**config.mk**
```make
export PLATFORM = ihp-sg13g2
export DESIGN_NAME = cntr_req_arbiter
export DESIGN_NICKNAME = d
export VERILOG_FILES = /design/src/rtl/cntr_req_arbiter.sv
export SDC_FILE = /design/constraint.sdc
export NUM_CORES = 1
export LEC_CHECK = 0
export ABC_AREA = 1
export BUFFER_PORTS_ARGS = -buffer_cell sg13g2_buf_2
export CAP_MARGIN = 20
export CORE_MARGIN = 20
export CORE_UTILIZATION = 53
export DETAILED_ROUTE_END_ITERATION = 10
export GPL_ROUTABILITY_DRIVEN = 1
export PLACE_DENSITY = 0.83
export RECOVER_POWER = 100
export SETUP_SLACK_MARGIN = 0.5
export SLEW_MARGIN = 25
export SYNTH_ARGS = -nofsm -noshare
export SYNTH_HDL_FRONTEND = slang
export SYNTH_SLANG_ARGS = --single-unit
```
**constraint.sdc**
```tcl
create_clock -name CLOCK -period 1.3 [get_ports CLOCK]
set_input_delay 0.195 -clock CLOCK [delete_from_list [all_inputs] [get_ports CLOCK]]
set_output_delay 0.195 -clock CLOCK [all_outputs]
set_load 0.02 [all_outputs]
```
**src/rtl/cntr_req_arbiter.sv**
```systemverilog
// Counter increment request arbiter: holds per-cell plus/minus pending flags
// and offers them one at a time, lowest cell first, to the counter-cycle logic.
//
// Ports:
//   CLOCK      system clock, rising edge
//   SIM_RST_n  asynchronous active-low reset
//   REQ_PLUS   per-cell plus-increment request pulses
//   REQ_MINUS  per-cell minus-increment request pulses
//   CTR_ACK    one-clock accept of the current offer
//   OVR_CLR    clears all overrun flags
//   CTROR      offer valid
//   CELL_ADR   cell index of the current offer
//   PINC       offer is a plus increment
//   MINC       offer is a minus increment
//   OVR        sticky per-cell overrun flags
module cntr_req_arbiter #(
   parameter int NCELL = 20,
   parameter int AW    = 5
) (
   input  logic             CLOCK,
   input  logic             SIM_RST_n,
   input  logic [NCELL-1:0] REQ_PLUS,
   input  logic [NCELL-1:0] REQ_MINUS,
   input  logic             CTR_ACK,
   input  logic             OVR_CLR,
   output logic             CTROR,
   output logic [AW-1:0]    CELL_ADR,
   output logic             PINC,
   output logic             MINC,
   output logic [NCELL-1:0] OVR
);

   typedef enum logic [1:0] {
      IDLE   = 2'd0,
      OFFER  = 2'd1,
      RETIRE = 2'd2
   } state_t;

   state_t state;
   state_t state_nxt;

   logic [NCELL-1:0] pp;
   logic [NCELL-1:0] pm;
   logic [NCELL-1:0] pp_nxt;
   logic [NCELL-1:0] pm_nxt;
   logic [NCELL-1:0] ovr_set;
   logic [NCELL-1:0] ovr_nxt;
   logic [NCELL-1:0] offered;

   logic             ack;
   logic             any_pend;
   logic [AW-1:0]    low_idx;
   logic             low_plus;
   logic             low_minus;

   logic             ctror_nxt;
   logic [AW-1:0]    adr_nxt;
   logic             pinc_nxt;
   logic             minc_nxt;

   // CTROR is high exactly while in OFFER, so it qualifies the offered cell.
   assign ack = CTR_ACK && (state == OFFER);

   always_comb begin
      offered = '0;
      for (int i = 0; i < NCELL; i++) begin
         offered[i] = CTROR && (CELL_ADR == AW'(i));
      end
   end

   // Request capture against the registered pending flags.
   always_comb begin
      pp_nxt  = pp;
      pm_nxt  = pm;
      ovr_set = '0;
      for (int i = 0; i < NCELL; i++) begin
         if (ack && offered[i]) begin
            if (PINC) begin
               pp_nxt[i] = 1'b0;
            end
            if (MINC) begin
               pm_nxt[i] = 1'b0;
            end
         end
         if (REQ_PLUS[i] && !REQ_MINUS[i]) begin
            if (pm[i]) begin
               // the offered cell cannot be cancelled under the core
               if (offered[i]) begin
                  ovr_set[i] = 1'b1;
               end else begin
                  pm_nxt[i] = 1'b0;
               end
            end else if (pp[i]) begin
               // a flag being retired this clock can be re-armed
               if (ack && offered[i]) begin
                  pp_nxt[i] = 1'b1;
               end else begin
                  ovr_set[i] = 1'b1;
               end
            end else begin
               pp_nxt[i] = 1'b1;
            end
         end else if (REQ_MINUS[i] && !REQ_PLUS[i]) begin
            if (pp[i]) begin
               if (offered[i]) begin
                  ovr_set[i] = 1'b1;
               end else begin
                  pp_nxt[i] = 1'b0;
               end
            end else if (pm[i]) begin
               if (ack && offered[i]) begin
                  pm_nxt[i] = 1'b1;
               end else begin
                  ovr_set[i] = 1'b1;
               end
            end else begin
               pm_nxt[i] = 1'b1;
            end
         end
      end
   end

   // A same-clock overrun wins over the clear.
   always_comb begin
      ovr_nxt = (OVR_CLR ? '0 : OVR) | ovr_set;
   end

   // Lowest-index pending cell; scanning downward leaves the lowest hit.
   always_comb begin
      any_pend  = |(pp | pm);
      low_idx   = '0;
      low_plus  = 1'b0;
      low_minus = 1'b0;
      for (int i = NCELL - 1; i >= 0; i--) begin
         if (pp[i] || pm[i]) begin
            low_idx   = AW'(i);
            low_plus  = pp[i];
            low_minus = pm[i];
         end
      end
   end

   always_ff @(posedge CLOCK or negedge SIM_RST_n) begin
      if (!SIM_RST_n) begin
         state    <= IDLE;
         pp       <= '0;
         pm       <= '0;
         OVR      <= '0;
         CTROR    <= 1'b0;
         CELL_ADR <= '0;
         PINC     <= 1'b0;
         MINC     <= 1'b0;
      end else begin
         state    <= state_nxt;
         pp       <= pp_nxt;
         pm       <= pm_nxt;
         OVR      <= ovr_nxt;
         CTROR    <= ctror_nxt;
         CELL_ADR <= adr_nxt;
         PINC     <= pinc_nxt;
         MINC     <= minc_nxt;
      end
   end

   always_comb begin
      state_nxt = state;
      unique case (state)
         IDLE: begin
            if (any_pend) begin
               state_nxt = OFFER;
            end
         end
         OFFER: begin
            if (CTR_ACK) begin
               state_nxt = RETIRE;
            end
         end
         RETIRE: begin
            state_nxt = IDLE;
         end
         default: begin
            state_nxt = IDLE;
         end
      endcase
   end

   // Offer outputs are registered; they are held until the next decision.
   always_comb begin
      ctror_nxt = CTROR;
      adr_nxt   = CELL_ADR;
      pinc_nxt  = PINC;
      minc_nxt  = MINC;
      unique case (state)
         IDLE: begin
            ctror_nxt = 1'b0;
            pinc_nxt  = 1'b0;
            minc_nxt  = 1'b0;
            if (any_pend) begin
               ctror_nxt = 1'b1;
               adr_nxt   = low_idx;
               pinc_nxt  = low_plus;
               minc_nxt  = low_minus;
            end
         end
         OFFER: begin
            if (CTR_ACK) begin
               ctror_nxt = 1'b0;
               pinc_nxt  = 1'b0;
               minc_nxt  = 1'b0;
            end
         end
         RETIRE: begin
            ctror_nxt = 1'b0;
            pinc_nxt  = 1'b0;
            minc_nxt  = 1'b0;
         end
         default: begin
            ctror_nxt = 1'b0;
            pinc_nxt  = 1'b0;
            minc_nxt  = 1'b0;
         end
      endcase
   end

endmodule

```
After elaboration in Yosys (flattened, before gate mapping). Index checks and enable logic that the tools add are counted.

Word-level logic and storage cells: 769. Register bits: 70. Output and inout bits: 28.

Reduce and logical (&&, ||, !) cells: 146. Bitwise operators: 2. Muxes and demuxes: 591. Eq/ne operators: 22.

Operators with widths (number): $mux 1 (564); $mux 5 (20); $logic_and 1x1->1 (81); $eq 5x4->1 const B (8); $logic_not 1->1 (40); $or 20x20->20 (2); $eq 5x3->1 const B (4); $eq 5x5->1 const B (4); $logic_or 1x1->1 (20); $mux 20 (1); $reduce_or 20->1 (1); $eq 5x2->1 const B (2); $pmux 1 s2 (3); $eq 5x1->1 const B (1); $logic_not 5->1 (1); $mux 2 (2); $ne 2x2->1 const B (2); $pmux 2 s2 (1); $reduce_and 2->1 (2); $eq 2x1->1 const B (1); $logic_not 2->1 (1).

Longest topological paths before layout. Gate-level depths: netlist (run 1).

Word-level depth: 23. Gate-level depth with buffers: 23. Depth with buffers taken out: 23.

Worst setup path after synthesis (run 1). No wires, ideal clock.

Kind: register -> register. Start: register pm[17]. End: register MINC. Path slack: 0.025 ns. Cell stages (with the launch flop): 24. Data required time: 1.181 ns. Arrival: 1.156 ns. Clock period less this slack: 1.275 ns. Cell sequence: dfrbpq_1 buf_16 nor2_1 nand2_2 nand2_2 nand2_2 nand2_2 nand2_1 nand2_2 nand2_2 nand2_2 nand2_1 nand2_2 nand2_2 nand2_2 nand2_1 nand2_2 nand2_2 nand2_2 nand2_1 nand2_2 nand2_2 nand2_2 nand2_1.

Cells in the longest elaborated chain, start to end: 21. Elaborated cells on any way between the ends: 23.

RTL lines: start, declared (line 43) `logic [NCELL-1:0] pm;`; start signal, assigned (line 156) `pm <= pm_nxt;`; $logic_or 1x1->1 (line 135) `if (pp[i] || pm[i]) begin`; $mux 1 (18 in a row) (line 135); $mux 1 (*) (line 198) `if (any_pend) begin`; $pmux 1 s2 (*) (line 193) `unique case (state)`; end signal, assigned (line 161) `MINC <= minc_nxt;`; end, declared (line 29) `output logic MINC,`.

Every way passes the cells marked *; elsewhere a longest branch is shown, timed or not. A chain may end at the register's enable or synchronous reset.

Final worst setup path (run 1).
Start: register pp[18]. End: register MINC.

Cells in the longest elaborated chain, start to end: 22. Elaborated cells on any way between the ends: 24.

RTL lines: start, declared (line 42) `logic [NCELL-1:0] pp;`; start signal, assigned (line 155) `pp <= pp_nxt;`; $logic_or 1x1->1 (line 135); $mux 1 (19 in a row) (line 135); $mux 1 (*) (line 198); $pmux 1 s2 (*) (line 193).

Marks and branches as above.

==> reports/metrics.csv, run 1 <==
stage,metric,value,unit
status,status,"complete, but fails checks",
status,failing checks,"max-fanout violations, negative setup slack",
power,Peak supply drop,10.6,mV
timing,Tightest Pin Transition,0.255,ns
timing,Worst Skew,0.00445,ns
global_routing,global-route wire length before repair,33.8,mm
routing,vias per inst,6.54,
timing,final hold vios,0,
routing,1st-iter DRT viols,563,
floorplanning,tapcell count,0,
worst_setup_path,Crit Path Max Fanout,4,
timing,Slew headroom,89.8,%
floorplanning,die height,168,um
worst_setup_path,CP Launch Type,flip-flop,
min_path,Worst Hold Class,in -> reg,
worst_setup_path,flop2flop setup slack,-0.15,ns
layout,design area,11800,um2
synthesis,Syn Std Cell Area,8710,um2
run,max_cap viols,0,
placement,Setup WS pre-CTS,-0.0454,ns
layout,area delta synth->final,35.8,%
global_routing,antenna violations before repair,0,
power,Cell Pwr Density,746,nW/um2
layout,nets@finish,925,
routing,DR pass1 iterations,5,
global_routing,vias in the first global route,5290,
worst_setup_path,arrival time worst endpoint,1.68,ns
synthesis,largest cells by area after synthesis,"dfrbpq_1 39%, nand2_1 11%, o21ai_1 8.9%, nand2_2 5.9%, a22oi_1 5.6%",
worst_setup_path,CP Launch Point,pp[18]$_DFF_PN0_,
floorplanning,die area,28300,um2
floorplanning,Row Count,33,
timing,Hold Worst Slack,0.0800,ns
synthesis,post-synthesis net count,729,
worst_setup_path,critical path class,reg -> reg,
cts,CTS tree,built,
timing,final worst slack,-0.145,ns
synthesis,Mapped Avg Cell Area,12.7,um2
synthesis,"Distinct cells, synth",24,
timing,unrepaired setup endpoints after global routing,yes,
cts,Clock Root Buffer,buf_4,
timing,Final TNS setup,-0.304,ns
cts,H-tree depth,4,
routing,routed wire length,23.7,mm
global_routing,largest net degree at the start of global routing,17,
synthesis,"Seq/Total Area, Yosys",39.4,%
timing,final-report max-slew violation count,0,
routing,DRT antenna net count,0,
global_routing,GRT overflow,0,
floorplanning,Die W,168,um
worst_setup_path,Worst R2R End,MINC$_DFFE_PN0P_,
worst_setup_path,origin of the critical flop-to-flop path,pp[18]$_DFF_PN0_,
worst_setup_path,CP endpoint,MINC$_DFFE_PN0P_,
layout,final core occ,74.3,%
cts,clock sinks,70,
power,Pleak,367,nW
synthesis,biggest area consumer among synthesized cells,dfrbpq_1,
placement,Post-Place Cell Area,9850,um2
synthesis,Yosys top cell area share,39.4,%
timing,final period utilization,111,%
cts,CTS clock-pin slew for the worst setup and hold paths,0.04,ns
layout,layout cell share with drive strength beyond 1,37.5,%
floorplanning,Initial Utilization,54.7,%
layout,ant diodes,0,
timing,FMAX,692,MHz
cts,worst skew pair latency,0.34,ns
placement,GPL Wtd Cong,0.515,
floorplanning,core region area,15900,um2
worst_setup_path,R2R cell count,23,
placement,IO Port Bufs,71,
cts,TritonCTS buffer count,17,
routing,WL/cell,26.5,um
synthesis,Ys Warns,1,
placement,post-DP HPWL,15.4,mm
timing,crit path time final,1.45,ns
cts,Max clock buf depth,2,
synthesis,synthesized instance count,685,
worst_setup_path,crit end category,flip-flop,
synthesis,Seq cells post-synth,70,
timing,final-report setup violation count,3,
routing,Residual DRC,0,
floorplanning,I/O pins,72,
routing,vias post-DR,5849,
timing,max-fanout violation count,1,
worst_setup_path,CP Data Required Time,1.53,ns
global_routing,total track usage,10.4,%
[cells by family after synthesis]
family	after synthesis	synth area share, %
buffers and inverters	84	6.46
AOI/OAI and AO/OA	155	17.1
DFF	70	39.4
and+or+nand+nor	376	37.1
[sequential cells by signal, summed over array words and instances, names as in the netlist]
| register | cells |
|---|---|
| OVR | 20 |
| pm | 20 |
| pp | 20 |
| CELL_ADR | 5 |
| state | 2 |
| CTROR | 1 |
| MINC | 1 |
| PINC | 1 |
[worst min path at each step]
stage,from,endpoint,slack [ns],cells after the start
finish,REQ_MINUS[15],pp[15]$_DFF_PN0_,0.08,4
global route,REQ_MINUS[1],pp[1]$_DFF_PN0_,0.06,4
CTS,REQ_PLUS[1],pm[1]$_DFF_PN0_,0.06,4
detailed placement,OVR[15]$_DFF_PN0_,OVR[15]$_DFF_PN0_,0.31,2
global placement,PINC$_DFFE_PN0P_,PINC$_DFFE_PN0P_,0.31,2
floorplan,SIM_RST_n,MINC$_DFFE_PN0P_,0.29,0
[layer usage]
| metal | wire length, um | vias to the layer above | GRT usage (%) |
|---|---|---|---|
| Metal5 | 0 | - | 0 |
| Metal4 | 2830 | 0 | 1.16 |
| Metal3 | 8870 | 449 | 13.9 |
| Metal2 | 12000 | 2675 | 28.3 |
| Metal1 | - | 2725 | - |
[placed cells by master (no fill, tap or decap), drive strengths merged]
master,count
nor2,68
nor3,12
nand2b,50
inv,83
a21oi,25
dfrbpq,70
nand4,1
buf,210
nor2b,23
nand3,39
nand2,182
a22oi,45
o21ai,85
nand3b,1
[critical path: stages (launching register included)]
cell and delay, ns:
dfrbpq_2 0.20, nor2_2 0.12, nand2_2 0.09, nand2_2 0.05, nand2_2 0.04, nand2_2 0.03, nand2_2 0.05, nand2_2 0.04
nand2_2 0.05, nand2_2 0.03, nand2_2 0.06, nand2_2 0.05, nand2_2 0.05, nand2_2 0.04, nand2_2 0.05, nand2_2 0.04
nand2_2 0.05, nand2_2 0.03, nand2_2 0.05, nand2_2 0.04, nand2_2 0.05, nand2_2 0.04, nand2_2 0.04, nand2_1 0.04
[synth_stat cells]
cell,count
nor2b_1,23
nand2_2,47
inv_1,64
nand2b_2,1
nand2b_1,49
inv_8,1
nand2_1,135
buf_1,6
inv_4,2
nand3b_1,1
nor2_1,60
inv_2,6
nor3_2,9
a21oi_1,25
nand3_1,39
a22oi_1,45
dfrbpq_1,70
buf_4,1
nand4_1,1
buf_2,3
nor2_2,8
o21ai_1,85
nor3_1,3
buf_16,1
[through the flow]
stage | cells | power, mW
6_report | 894 | 8.82
5_1_grt | 894 | 9.18
4_1_cts | 878 | 8.41
3_5_place_dp | 800 | 5.98
3_3_place_gp | 800 | 5.89
2_1_floorplan | 685 | 5.31
[area by class of cell]
class,instances,area (um2)
clock inverters,10,54.4
inverters,73,477
multi-input cells,531,5080
repair buffers,188,2260
flip-flops and latches,70,3520
fillers,687,4100
clock buffers,22,428
[report_power, final]
part           switching [mW]  internal (mW)
registers               0.376           3.58
clock network           0.687          0.995
logic                    1.72           1.46
total                    2.79           6.03
[repair_timing]
action	4_1_cts	5_1_grt
resized for setup	136	39
setup buffers	46	16
setup endpoints to repair	98	97
pin swaps	23	17
hold buffers	0	0
(Power assumes the default switching activity.)
==> run 2, diff against run 1 <==
- CORE_UTILIZATION: 53 -> 50
- PLACE_DENSITY: 0.83 -> 0.77
- clock period: 1.3 -> 1.5 ns (I/O delays scaled with it)
==> run 2 against run 1 <==
  * The run ends with max-fanout violations unresolved
  * First-iteration DRC count decreased by 40%
  * Setup slack improved by 0.24 ns
  * Die area increased by 4.6%
  * Clock skew is 0.0034 ns higher
  * Sequential share of layout area increased by 1.5 points
  * Final area fell by 5.4%
  * Register-to-register slack improved by 0.24 ns
  * Critical path depth is 7 lower
  * Sequential power fell by 15%
  * Total power decreased by 20%
  * Wire length fell by 5.0%
  * Critical path type unchanged
==> reports/metrics.csv, run 2 (synthesis results as in run 1) <==
stage,metric,value,unit,change
layout,Storage cell area,3500,um2,was 3520 um2
worst_setup_path,crit end category,flip-flop,,unchanged
global_routing,antenna violations before repair,0,,unchanged
timing,Hold Worst Slack,0.111,ns,was 0.0800 ns
cts,hold buffers post-CTS,0,,unchanged
worst_setup_path,arrival time worst endpoint,1.62,ns,was 1.68 ns
layout,"commonest non-fill, non-tap cell in the layout",buf_1,,unchanged
routing,DR pass1 iterations,5,,unchanged
global_routing,global-route wire length before repair,32.8,mm,was 33.8 mm
timing,Final TNS setup,0,ns,was -0.304 ns
routing,DRT antenna net count,0,,unchanged
layout,most frequent cells in the layout,"149 x buf_1, 109 x nand2_1, 85 x o21ai_1, 73 x nand2_2, 66 x inv_1",,"was 98 x buf_1, 91 x nand2_1, 91 x nand2_2, 85 x o21ai_1, 65 x inv_1"
cts,TritonCTS buffer count,17,,unchanged
routing,vias post-DR,5776,,"was 5,849"
routing,vias per inst,6.30,,was 6.54
cts,Max clock buf depth,2,,unchanged
timing,Tightest Pin Transition,0.243,ns,was 0.255 ns
run,max_cap viols,0,,unchanged
layout,layout cell share with drive strength beyond 1,27.2,%,was 37.5%
global_routing,total track usage,9.59,%,was 10.4%
layout,ant diodes,0,,unchanged
layout,final core occ,66.2,%,was 74.3%
timing,final period utilization,93.4,%,was 111%
timing,Worst Skew,0.00785,ns,was 0.00445 ns
routing,Residual DRC,0,,unchanged
layout,largest registers,"OVR x20, pm x20, pp x20",,unchanged
worst_setup_path,CP Launch Type,flip-flop,,unchanged
status,status,"complete, but fails checks",,unchanged
timing,unrepaired setup endpoints after global routing,yes,,unchanged
placement,IO Port Bufs,71,,unchanged
timing,max-fanout violation count,1,,unchanged
global_routing,vias in the first global route,5232,,"was 5,290"
floorplanning,Die W,172,um,was 168 um
timing,crit path time final,1.40,ns,was 1.45 ns
floorplanning,I/O pins,72,,unchanged
cts,CTS tree,built,,unchanged
timing,final-report max-slew violation count,0,,unchanged
cts,worst skew pair latency,0.34,ns,about the same
worst_setup_path,Crit Path Max Fanout,5,,was 4
power,Cell Pwr Density,631,nW/um2,was 746 nW/um2
floorplanning,tapcell count,0,,unchanged
placement,GPL Wtd Cong,0.505,,was 0.515
layout,nets@finish,948,,was 925
routing,1st-iter DRT viols,337,,was 563
floorplanning,Row Count,34,,was 33
timing,Slew headroom,90.3,%,was 89.8%
layout,area of the multi-input gates,4880,um2,was 5080 um2
power,overall power,7.06,mW,was 8.82 mW
cts,CTS clock-pin slew for the worst setup and hold paths,0.04,ns,about the same
timing,FMAX,714,MHz,was 692 MHz
floorplanning,die height,172,um,was 168 um
status,failing checks,max-fanout violations,,"was max-fanout violations, negative setup slack"
power,Pleak,429,nW,was 367 nW
floorplanning,Initial Utilization,51.5,%,was 54.7%
cts,clock sinks,70,,unchanged
floorplanning,die area,29600,um2,"was 28,300 um2"
layout,Fillers,864,,was 687
worst_setup_path,CP Data Required Time,1.71,ns,was 1.53 ns
worst_setup_path,flop2flop setup slack,0.1,ns,was -0.15 ns
placement,post-DP HPWL,14.9,mm,was 15.4 mm
cts,H-tree depth,4,,unchanged
routing,routed wire length,22.5,mm,was 23.7 mm
routing,WL/cell,24.6,um,was 26.5 um
floorplanning,core region area,16900,um2,"was 15,900 um2"
cts,Clock Root Buffer,buf_4,,unchanged
global_routing,GRT overflow,0,,unchanged
worst_setup_path,critical path class,reg -> reg,,unchanged
power,Peak supply drop,13.7,mV,was 10.6 mV
global_routing,largest net degree at the start of global routing,17,,unchanged
min_path,Worst Hold Class,in -> reg,,unchanged
timing,final hold vios,0,,unchanged
layout,area delta synth->final,28.4,%,was 35.8%
timing,final-report setup violation count,0,,was 3
-- run 2: final cells by class --
cell class                 count  area share (%)
clock inverter                10           0.486
multi-input combinational    531            43.6
sequential                    70            31.3
inverter                      73            4.09
timing repair buffer         211            16.7
clock buffer                  22            3.83
-- run 2: final timing paths --
path                            cells after the start           endpoint         startpoint
worst max-delay path                               16  OVR[17]$_DFF_PN0_   pp[17]$_DFF_PN0_
worst max register to register                     16  OVR[17]$_DFF_PN0_   pp[17]$_DFF_PN0_
min in group asynchronous                           1   pm[12]$_DFF_PN0_          SIM_RST_n
worst min-delay path                                4    pp[3]$_DFF_PN0_       REQ_MINUS[3]
max in group asynchronous                           4   pm[17]$_DFF_PN0_          SIM_RST_n
worst min register to register                      2  OVR[11]$_DFF_PN0_  OVR[11]$_DFF_PN0_
-- run 2: metal layers --
metal   vias up  GRT usage (%)  share of wire (%)  wire length, um
Metal4        4           1.06                9.1             2060
Metal3      328           13.6                 39             8760
Metal5        -              0              0.036                8
Metal1     2772              -                  -                -
Metal2     2672           25.2                 52            11700
-- run 2: worst max-delay path, stage by stage, from the launching register on --
cell and delay (ns):
dfrbpq_2 0.20, inv_4 0.04, nor2_2 0.07, buf_1 0.08, buf_1 0.07, buf_1 0.07, buf_1 0.07, buf_1 0.07
buf_1 0.07, buf_1 0.07, buf_1 0.06, buf_1 0.06, buf_2 0.07, buf_2 0.07, a22oi_1 0.06, nand2b_1 0.10
nand3_1 0.04
-- run 2: repair_timing --
| action | CTS | global route |
|---|---|---|
| pin swaps | 28 | 27 |
| endpoints found under the setup margin | 69 | 73 |
| hold endpoints to repair | 0 | 0 |
| cloned | 0 | 0 |
| setup buffers | 70 | 42 |
| resized for setup | 60 | 68 |
-- run 2: through the flow --
step	instances	setup slack (ns)	cell area, um2
5_1_grt	917	-0.0103	11200
3_5_place_dp	773	0.147	9610
3_3_place_gp	772	0.189	9600
4_1_cts	875	0.185	10900
6_report	917	0.0993	11200
2_1_floorplan	685	0.280	8900
-- run 2: where the power goes --
part	total [mW]	switching, mW	internal, mW
clock network	1.44	0.576	0.861
registers	3.37	0.283	3.08
logic	2.25	1.35	0.904
==> run 3, diff against run 2 <==
- SETUP_SLACK_MARGIN: 0.5 -> 0.02
==> run 3 against run 2 <==
  * The run still ends with max-fanout violations unresolved
  * Sequential cell count did not move
  * Largest power group unchanged
  * Clock power fell by 5%
  * Wire length fell by 16%
  * Sequential power barely moved
  * Setup slack got worse by 0.0087 ns
  * Non-clock buffer count fell by 99
  * Global-route usage fell by 0.68 points
  * Highest routed layer unchanged
  * Combinational power fell by 24%
  * Sequential share of layout area rose by 3.3 points
  * Final cell count fell by 11%
  * Maximum frequency fell by 0.62%
  * First-iteration DRC count fell by 19%
  * Critical endpoint is now CELL_ADR[0]$_DFFE_PN0P_
==> reports/metrics.csv, run 3 (synthesis results as in run 1) <==
stage,metric,value,unit,change
placement,post-DP HPWL,14.9,mm,about the same
layout,area delta synth->final,14.0,%,was 28.4%
layout,nets@finish,849,,was 948
status,failing checks,max-fanout violations,,unchanged
min_path,hold_sp,CTR_ACK,,was REQ_MINUS[3]
routing,WL/cell,23.3,um,was 24.6 um
worst_setup_path,arrival time worst endpoint,1.64,ns,was 1.62 ns
layout,layout cell share with drive strength beyond 1,17.5,%,was 27.2%
timing,crit path time final,1.41,ns,was 1.40 ns
cts,clock sinks,70,,unchanged
placement,Post-Place Cells,781,,was 773
timing,final hold vios,0,,unchanged
worst_setup_path,flop2flop setup slack,0.09,ns,was 0.1 ns
global_routing,global-route wire length before repair,30.7,mm,was 32.8 mm
global_routing,total track usage,8.91,%,was 9.59%
global_routing,antenna violations before repair,0,,unchanged
status,status,"complete, but fails checks",,unchanged
timing,Final TNS setup,0,ns,unchanged
timing,unrepaired setup endpoints after global routing,yes,,unchanged
cts,Clock Root Buffer,buf_4,,unchanged
cts,Max clock buf depth,2,,unchanged
worst_setup_path,CP Data Required Time,1.73,ns,was 1.71 ns
floorplanning,die height,172,um,unchanged
floorplanning,Die W,172,um,unchanged
worst_setup_path,Worst R2R End,CELL_ADR[0]$_DFFE_PN0P_,,was OVR[17]$_DFF_PN0_
worst_setup_path,origin of the critical flop-to-flop path,pm[18]$_DFF_PN0_,,was pp[17]$_DFF_PN0_
min_path,worst hold endpoint,MINC$_DFFE_PN0P_,,was pp[3]$_DFF_PN0_
timing,Worst Skew,0.0123,ns,was 0.00785 ns
layout,"commonest non-fill, non-tap cell in the layout",nand2_1,,was buf_1
layout,ant diodes,0,,unchanged
floorplanning,tapcell count,0,,unchanged
cts,CTS tree,built,,unchanged
run,max_cap viols,0,,unchanged
power,Cell Pwr Density,645,nW/um2,was 631 nW/um2
floorplanning,core region area,16900,um2,unchanged
timing,Slew headroom,89.6,%,was 90.3%
global_routing,largest net degree at the start of global routing,17,,unchanged
worst_setup_path,CP Launch Type,flip-flop,,unchanged
layout,area of the multi-input gates,4720,um2,was 4880 um2
floorplanning,Row Count,34,,unchanged
routing,DR pass1 iterations,4,,was 5
worst_setup_path,Crit Path Max Fanout,5,,unchanged
routing,routed wire length,19.0,mm,was 22.5 mm
routing,1st-iter DRT viols,272,,was 337
cts,hold buffers post-CTS,0,,unchanged
timing,max-fanout violation count,1,,unchanged
timing,Tightest Pin Transition,0.261,ns,was 0.243 ns
routing,DRT antenna net count,0,,unchanged
worst_setup_path,critical path class,reg -> reg,,unchanged
routing,vias post-DR,5100,,"was 5,776"
routing,vias per inst,6.27,,was 6.30
layout,largest registers,"OVR x20, pm x20, pp x20",,unchanged
layout,most frequent cells in the layout,"132 x nand2_1, 85 x o21ai_1, 74 x inv_1, 67 x buf_1, 65 x dfrbpq_1",,"was 149 x buf_1, 109 x nand2_1, 85 x o21ai_1, 73 x nand2_2, 66 x inv_1"
layout,Storage cell area,3440,um2,was 3500 um2
timing,final-report max-slew violation count,0,,unchanged
global_routing,GRT overflow,0,,unchanged
cts,worst skew pair latency,0.34,ns,about the same
placement,GPL Wtd Cong,0.508,,was 0.505
routing,Residual DRC,0,,unchanged
global_routing,vias in the first global route,5012,,"was 5,232"
power,Pleak,481,nW,was 429 nW
placement,IO Port Bufs,71,,unchanged
power,Peak supply drop,18.2,mV,was 13.7 mV
floorplanning,die area,29600,um2,unchanged
floorplanning,Initial Utilization,51.5,%,unchanged
min_path,Hold Path Stages,4,,unchanged
timing,final-report setup violation count,0,,unchanged
timing,FMAX,710,MHz,was 714 MHz
timing,final period utilization,94.0,%,was 93.4%
worst_setup_path,R2R cell count,21,,was 16
min_path,Worst Hold Class,in -> reg,,unchanged
floorplanning,I/O pins,72,,unchanged
worst_setup_path,crit end category,flip-flop,,unchanged
layout,non-filler cells in the finished layout,813,,was 917
cts,TritonCTS buffer count,17,,unchanged
cts,CTS clock-pin slew for the worst setup and hold paths,0.03,ns,was 0.04 ns
cts,H-tree depth,4,,unchanged
layout,Fillers,957,,was 864
run 3: changes by cell type in the layout (fill, tap and decap cells not counted), sizes merged:
cell and delta:
buf -103, dlygate4sd2 -1
run 3: metrics by stage:
step                setup WS [ns]  util, %  hold WS (ns)  instance area, um2  total power [mW]
global placement            0.109     56.3         0.309                9520              4.99
global route              -0.0119     58.8        0.0778                9930              6.76
floorplan                   0.225        -         0.304                8710              4.47
finish                     0.0906     58.8         0.110                9930              6.41
detailed placement         0.0817     56.3         0.315                9520              5.05
CTS                        0.0415     58.9        0.0976                9960              6.44
run 3: final cells by class:
cell class / instances / area share [%]
sequential: 70 / 34.6
inverter: 73 / 4.35
clock inverter: 10 / 0.548
timing repair buffer: 112 / 9.06
clock buffer: 17 / 3.95
multi-input combinational: 531 / 47.5
run 3: what timing repair did:
item / 4_1_cts / 5_1_grt
resized for setup: 0 / 10
setup buffers: 0 / 5
setup endpoints to repair: 0 / 13
run 3: how the worst max path moves through the flow:
stage	start	cells after the start	endpoint	slack, ns
after floorplan	pm[17]$_DFF_PN0_	23	MINC$_DFFE_PN0P_	0.22
after global placement	pm[17]$_DFF_PN0_	22	MINC$_DFFE_PN0P_	0.11
after detailed placement	pm[17]$_DFF_PN0_	22	MINC$_DFFE_PN0P_	0.08
after CTS	pm[17]$_DFF_PN0_	21	PINC$_DFFE_PN0P_	0.04
after global routing	pm[18]$_DFF_PN0_	23	MINC$_DFFE_PN0P_	-0.01
final	pm[18]$_DFF_PN0_	21	CELL_ADR[0]$_DFFE_PN0P_	0.09
run 3: routing by layer:
metal / GRT usage, % / vias to the layer above / routed length, um
Metal4: 0.156 / 4 / 760
Metal5: 0 / - / 5
Metal2: 23.0 / 2352 / 10200
Metal1: - / 2563 / -
Metal3: 13.6 / 181 / 8020
run 3: worst max-delay path: stages (launching register included):
cell and delay, ns:
dfrbpq_2 0.20, nor2_2 0.11, o21ai_1 0.12, nand2b_2 0.06, inv_2 0.03, o21ai_1 0.09, nand2_1 0.07, nand2_1 0.05
nand2_2 0.05, nand2_2 0.04, nand2_2 0.04, nand2_2 0.04, nand2_2 0.06, nand2_2 0.04, nand2_2 0.04, nand2_2 0.03
nand2_2 0.04, nand2_2 0.03, nand2_2 0.04, nand2_2 0.03, nand2_2 0.04, nand2_1 0.03
run 3: where the power goes:
part	total [mW]	internal [mW]	switching [mW]
Clock	1.37	0.824	0.545
Combinational	1.70	0.590	1.11
Sequential	3.34	3.04	0.297
